$ cat src/rtl/tipi_nib_master.sv
// tipi_nib_master
//   Pi-side initiator for the TIPI nibble bus. Runs one register transaction
//   at a time: nibble-counter reset, select nibble, then two data nibbles
//   (high first). Writes go to RD/RC, reads come from TC/TD.
//
// Build option: TIPI_NIB_SYNC_EN adds a 2-flop synchronizer on r_nib_i and
//   stretches TURN and R_LO by 2 cycles so the synchronized value is sampled.
//
// Ports
//   clk, r_reset          system clock, synchronous active-high reset
//   req_valid/req_ready   request handshake (ready only in IDLE)
//   req_op, req_wdata     0=rd TD, 1=rd TC, 2=wr RD, 3=wr RC; write byte
//   rsp_valid, rsp_data   one-cycle completion pulse, read byte (00 on writes)
//   r_clk_o, r_nibrst_o   bus strobe and nibble-counter reset
//   r_nib_o, r_nib_oe     outgoing nibble and its drive enable
//   r_nib_i               bus value seen from the target
module tipi_nib_master #(
    parameter int         HALF      = 2,
    parameter logic [3:0] SEL_RD_TD = 4'h0,
    parameter logic [3:0] SEL_RD_TC = 4'h1,
    parameter logic [3:0] SEL_WR_RD = 4'h2,
    parameter logic [3:0] SEL_WR_RC = 4'h3
) (
    input  logic       clk,
    input  logic       r_reset,
    input  logic       req_valid,
    output logic       req_ready,
    input  logic [1:0] req_op,
    input  logic [7:0] req_wdata,
    output logic       rsp_valid,
    output logic [7:0] rsp_data,
    output logic       r_clk_o,
    output logic       r_nibrst_o,
    output logic [3:0] r_nib_o,
    output logic       r_nib_oe,
    input  logic [3:0] r_nib_i
);

`ifdef TIPI_NIB_SYNC_EN
    localparam int XTRA = 2;
`else
    localparam int XTRA = 0;
`endif
    localparam int CW = $clog2(HALF + XTRA + 1) + 1;

    typedef enum logic [3:0] {
        S_IDLE, S_RST_HI, S_SEL_LO, S_SEL_HI, S_DH_LO, S_DH_HI, S_DL_LO,
        S_DL_HI, S_FIN, S_TURN, S_R_HI, S_R_LO, S_DONE
    } state_t;

    state_t          state_q, state_d;
    logic [CW-1:0]   cnt_q, cnt_d;
    logic [1:0]      op_q, op_d;
    logic [7:0]      wdata_q, wdata_d;
    logic [3:0]      rd_hi_q, rd_hi_d;
    logic            req_ready_q, req_ready_d;
    logic            rsp_valid_q, rsp_valid_d;
    logic [7:0]      rsp_data_q, rsp_data_d;
    logic            r_clk_q, r_clk_d;
    logic            nibrst_q, nibrst_d;
    logic [3:0]      nib_q, nib_d;
    logic            oe_q, oe_d;
    logic [3:0]      nib_smp;
    logic [3:0]      sel;
    logic            last;

`ifdef TIPI_NIB_SYNC_EN
    logic [3:0] nib_s1_q, nib_s2_q;
    always_ff @(posedge clk) begin
        if (r_reset) begin
            nib_s1_q <= 4'h0;
            nib_s2_q <= 4'h0;
        end else begin
            nib_s1_q <= r_nib_i;
            nib_s2_q <= nib_s1_q;
        end
    end
    assign nib_smp = nib_s2_q;
`else
    assign nib_smp = r_nib_i;
`endif

    function automatic logic [CW-1:0] phase_len(input state_t s);
        if (s == S_TURN || s == S_R_LO) return CW'(HALF + XTRA);
        return CW'(HALF);
    endfunction

    always_comb begin
        state_d     = state_q;
        cnt_d       = cnt_q;
        op_d        = op_q;
        wdata_d     = wdata_q;
        rd_hi_d     = rd_hi_q;
        rsp_data_d  = rsp_data_q;
        rsp_valid_d = 1'b0;
        last        = (cnt_q == '0);

        case (state_q)
            S_IDLE: if (req_valid) begin
                op_d    = req_op;
                wdata_d = req_wdata;
                state_d = S_RST_HI;
            end
            S_DONE: state_d = S_IDLE;
            default: if (last) begin
                case (state_q)
                    S_RST_HI: state_d = S_SEL_LO;
                    S_SEL_LO: state_d = S_SEL_HI;
                    S_SEL_HI: state_d = op_q[1] ? S_DH_LO : S_TURN;
                    S_DH_LO:  state_d = S_DH_HI;
                    S_DH_HI:  state_d = S_DL_LO;
                    S_DL_LO:  state_d = S_DL_HI;
                    S_DL_HI:  state_d = S_FIN;
                    S_TURN:   state_d = S_R_HI;
                    S_R_HI:   state_d = S_R_LO;
                    default:  state_d = S_DONE;
                endcase
            end
        endcase

        // Reload on every state change so each phase runs its full length.
        if (state_d != state_q)  cnt_d = phase_len(state_d) - CW'(1);
        else if (!last)          cnt_d = cnt_q - CW'(1);

        if (state_q == S_TURN && last) rd_hi_d = nib_smp;

        // Low nibble is sampled on the same edge that enters DONE.
        if (state_d == S_DONE && state_q != S_DONE) begin
            rsp_valid_d = 1'b1;
            rsp_data_d  = op_q[1] ? 8'h00 : {rd_hi_q, nib_smp};
        end

        case (op_d)
            2'd0:    sel = SEL_RD_TD;
            2'd1:    sel = SEL_RD_TC;
            2'd2:    sel = SEL_WR_RD;
            default: sel = SEL_WR_RC;
        endcase

        // Bus outputs are decoded from the next state so they are registered
        // and line up with the state they belong to.
        req_ready_d = (state_d == S_IDLE);
        r_clk_d     = 1'b0;
        nibrst_d    = 1'b0;
        oe_d        = 1'b0;
        nib_d       = 4'h0;
        case (state_d)
            S_RST_HI: begin nibrst_d = 1'b1; oe_d = 1'b1; end
            S_SEL_LO: begin oe_d = 1'b1; nib_d = sel; end
            S_SEL_HI: begin oe_d = 1'b1; nib_d = sel; r_clk_d = 1'b1; end
            S_DH_LO:  begin oe_d = 1'b1; nib_d = wdata_d[7:4]; end
            S_DH_HI:  begin oe_d = 1'b1; nib_d = wdata_d[7:4]; r_clk_d = 1'b1; end
            S_DL_LO:  begin oe_d = 1'b1; nib_d = wdata_d[3:0]; end
            S_DL_HI:  begin oe_d = 1'b1; nib_d = wdata_d[3:0]; r_clk_d = 1'b1; end
            S_FIN:    begin oe_d = 1'b1; nib_d = wdata_d[3:0]; end
            S_R_HI:   r_clk_d = 1'b1;
            default:  ;
        endcase
    end

    always_ff @(posedge clk) begin
        if (r_reset) begin
            state_q     <= S_IDLE;
            cnt_q       <= '0;
            op_q        <= 2'd0;
            wdata_q     <= 8'h00;
            rd_hi_q     <= 4'h0;
            req_ready_q <= 1'b1;
            rsp_valid_q <= 1'b0;
            rsp_data_q  <= 8'h00;
            r_clk_q     <= 1'b0;
            nibrst_q    <= 1'b0;
            nib_q       <= 4'h0;
            oe_q        <= 1'b0;
        end else begin
            state_q     <= state_d;
            cnt_q       <= cnt_d;
            op_q        <= op_d;
            wdata_q     <= wdata_d;
            rd_hi_q     <= rd_hi_d;
            req_ready_q <= req_ready_d;
            rsp_valid_q <= rsp_valid_d;
            rsp_data_q  <= rsp_data_d;
            r_clk_q     <= r_clk_d;
            nibrst_q    <= nibrst_d;
            nib_q       <= nib_d;
            oe_q        <= oe_d;
        end
    end

    assign req_ready  = req_ready_q;
    assign rsp_valid  = rsp_valid_q;
    assign rsp_data   = rsp_data_q;
    assign r_clk_o    = r_clk_q;
    assign r_nibrst_o = nibrst_q;
    assign r_nib_o    = nib_q;
    assign r_nib_oe   = oe_q;

endmodule

$ cat config.mk
export PLATFORM = asap7
export DESIGN_NAME = tipi_nib_master
export DESIGN_NICKNAME = d
export VERILOG_FILES = /design/src/rtl/tipi_nib_master.sv
export SDC_FILE = /design/constraint.sdc
export NUM_CORES = 1
export LEC_CHECK = 0
export BUFFER_PORTS_ARGS = -buffer_cell BUFx2_ASAP7_75t_R
export CORE_MARGIN = 1
export CORE_UTILIZATION = 25
export CORNER = WC
export CTS_BUF_LIST = BUFx8_ASAP7_75t_R
export CTS_CLUSTER_DIAMETER = 10
export DETAILED_ROUTE_END_ITERATION = 6
export PLACE_DENSITY = 0.49
export SYNTH_ARGS = -nofsm -noshare
export SYNTH_HDL_FRONTEND = slang
export SYNTH_SLANG_ARGS = --single-unit
$ cat constraint.sdc
# times in ps, capacitances in fF
create_clock -name clk -period 510 [get_ports clk]
set_input_delay 51 -clock clk [delete_from_list [all_inputs] [get_ports clk]]
set_output_delay 51 -clock clk [all_outputs]
set_load 10 [all_outputs]
==> results.yml <==
clock_tree:
  htree_levels: 2
  clk_pin_slew_worst_paths_ps: 23
  cts_sinks: 38
  cts_made_buffers: 5
  cts_setup_buffers: 0
  clock_tree.root_cell: "BUFx8"
  cts_hold_buf: 0
  clk_latency_ps: 67
  ctsResizeCount: 0
  clockBufferDepth: 2
  cts_tree: "built"
critical_path:
  critPathLaunch: "state_q[3]"
  cp-start-kind: "flip-flop"
  criticalPathCategory: "flip-flop to flip-flop"
  crit_required_ps: 571
  worstPathArrival_ps: 522
  cp_max_fo: 12
  slowest_delay_ps: 131
  endpoint_kind: "flip-flop"
  path_cells: "NOR2x1 -> OR4x1 -> NAND2x1 -> NOR3x1 -> AND2x2 -> OA211x2"
  slowest_stage: "DFFHQNx1"
  r2r_start: "state_q[3]"
layout:
  antenna_cells: 0
  drive_above_1_share: 0.394
  finalNetCount: 280
  fin_util: 0.294
  final_cell_mix: "41 x BUFx2, 38 x DFFHQNx1, 27 x INVx1"
  area_delta_synth_final_pct: 14.2
  stdcell_count: 344
  final_common_cell: "BUFx2"
synthesis:
  syn_area_um2: 30.5
  synth_nets: 252
  synth_cells: 235
  ys_ff_latch: 38
  ys_types: 42
  yosysSeqAreaShare: 0.364
  syn_area_per_cell_um2: 0.130
  yosysWarnings: 1
routing:
  ant_nets: 0
  routed_wl_um: 567
  post-route-drc-count: 0
  drt-pass1-iter-count: 3
  vias_per_cell: 6.03
  vias: 2075
  drt_iter0_drc: 46
  routedWlPerCell_um: 1.65
grt:
  grt_overflow: 0
  grt_pass1_wl_um: 930
  grt_pass1_vias: 1946
  use_m2: 0.0992
  grt_max_degree: 22
  m4_usage: 0.0119
  grt_use_total: 0.0429
  grt.busiest_layer: "M2"
  grtUsagem3: 0.0798
sta:
  fmax_ghz: 2.17
  tns_ps: 0
  whs_ps: 35.7
  skew_ps: 3.02
  hold_viol: 0
  fin_crit_ps: 461
  tightestPinTransition_ps: 200
  period_share: 0.904
  rsz0062_at_grt: "false"
  setup_viol: 0
  fin_ws_ps: 49.0
  maxSlewHeadroom: 0.376
  slew_viol_final: 0
floorplan:
  core_um2: 118
  die_w_um: 13.0
  die_area_um2: 170
  start_util: 0.257
  pin_count: 34
  fp-row-count: 40
  die_h_um: 13.0
pwr:
  p_int_mw: 0.170
  combPwrFrac: 0.445
  swShare: 0.378
  p_leak_nw: 428
  clkPwrFrac: 0.201
  power_density_mw_per_mm2: 7870
  p_sw_mw: 0.104
  max-vdd-ir-drop_mv: 2.72
  seqPwrFrac: 0.354
place:
  io_buffers: 33
  dp_slack_ps: 43.5
  hpwl_um: 418
  globalplace.congestion: 0.560
  dp.cells: 336
min_path:
  hp-class: "input port to flip-flop"
  hold_path_startpoint: "r_nib_i[3]"
status:
  status: "completed"
run:
  drv_cap: 0
==> worst max-delay path: cells and delay by family, from the launching register on <==
family           cells  cell delay [ps]
flip-flops           1              131
AO/OA/AOI/OAI        1               50
AND/OR/NAND/NOR      5              272
==> per-stage QoR <==
step,total power [mW],instance area (µm²)
6_report,0.274,34.8
5_1_grt,0.284,34.8
4_1_cts,0.276,34.8
3_5_place_dp,0.221,33.6
3_3_place_gp,0.222,33.6
2_1_floorplan,0.212,30.5
==> cells in the mapped netlist, drive strengths merged <==
master | n | area share
AOI221 | 2 | 0.013
DFFHQN | 38 | 0.36
AND5 | 9 | 0.040
OA31 | 1 | 0.0072
AND3 | 6 | 0.022
AOI211 | 1 | 0.0057
AOI22 | 2 | 0.0096
NAND3 | 2 | 0.015
NOR2 | 21 | 0.060
NOR3 | 1 | 0.0053
NAND2 | 21 | 0.062
OR4 | 5 | 0.018
OA211 | 7 | 0.027
AO21 | 25 | 0.076
AO221 | 2 | 0.0096
OA21 | 9 | 0.030
INV | 28 | 0.042
OA22 | 1 | 0.0048
BUF | 21 | 0.074
AND2 | 14 | 0.040
AOI21 | 4 | 0.015
AO31 | 2 | 0.015
OR3 | 2 | 0.0057
AO32 | 2 | 0.0077
AND4 | 4 | 0.014
OAI21 | 2 | 0.0077
OR2 | 3 | 0.0096
==> worst paths after layout <==
check,to,slack (ps),depth (start not counted)
max,r_nib_o[1],49,6
min reg2reg,wdata_q[0],101,2
max reg2reg,r_nib_o[1],49,6
min,rd_hi_q[3],36,2
==> state kept, by name (all words and copies together), names as in the netlist <==
register	flops
r_nib_oe	1
r_clk_o	1
rsp_valid	1
rd_hi_q	4
r_nibrst_o	1
r_nib_o	4
cnt_q	3
wdata_q	8
req_ready	1
rsp_data	8
op_q	2
state_q	4
==> layer usage <==
layer / part of all wire / vias to the layer above / wire length (µm)
M7: 0 / - / 0
M6: 0 / 0 / 0
M5: 0.046 / 0 / 26
M4: 0.078 / 25 / 44
M3: 0.45 / 103 / 257
M2: 0.42 / 1095 / 238
M1: - / 852 / -
==> kinds of logic after synthesis <==
family                 after synthesis  share of synthesized area
AO/OA/AOI/OAI                       60                      0.229
flip-flops                          38                      0.364
AND/OR/NAND/NOR                     88                      0.292
buffers and inverters               49                      0.116
==> layout make-up <==
class	instances	area (µm²)
Fill cell	546	83.6
Multi-Input combinational cell	148	15.8
Sequential cell	38	11.1
Timing Repair Buffer	42	3.08
Tap cell	80	2.33
Inverter	28	1.28
Clock buffer	6	1.05
Clock inverter	2	0.102
==> power groups by stage <==
stage	clock (mW)	sequential, mW	combinational [mW]
2_1_floorplan	0	0.0963	0.116
3_3_place_gp	0	0.0992	0.123
3_5_place_dp	0	0.0992	0.122
4_1_cts	0.0564	0.0969	0.123
5_1_grt	0.0587	0.0977	0.128
6_report	0.0551	0.0968	0.122
Note: power is estimated with default switching activity, not from simulation.
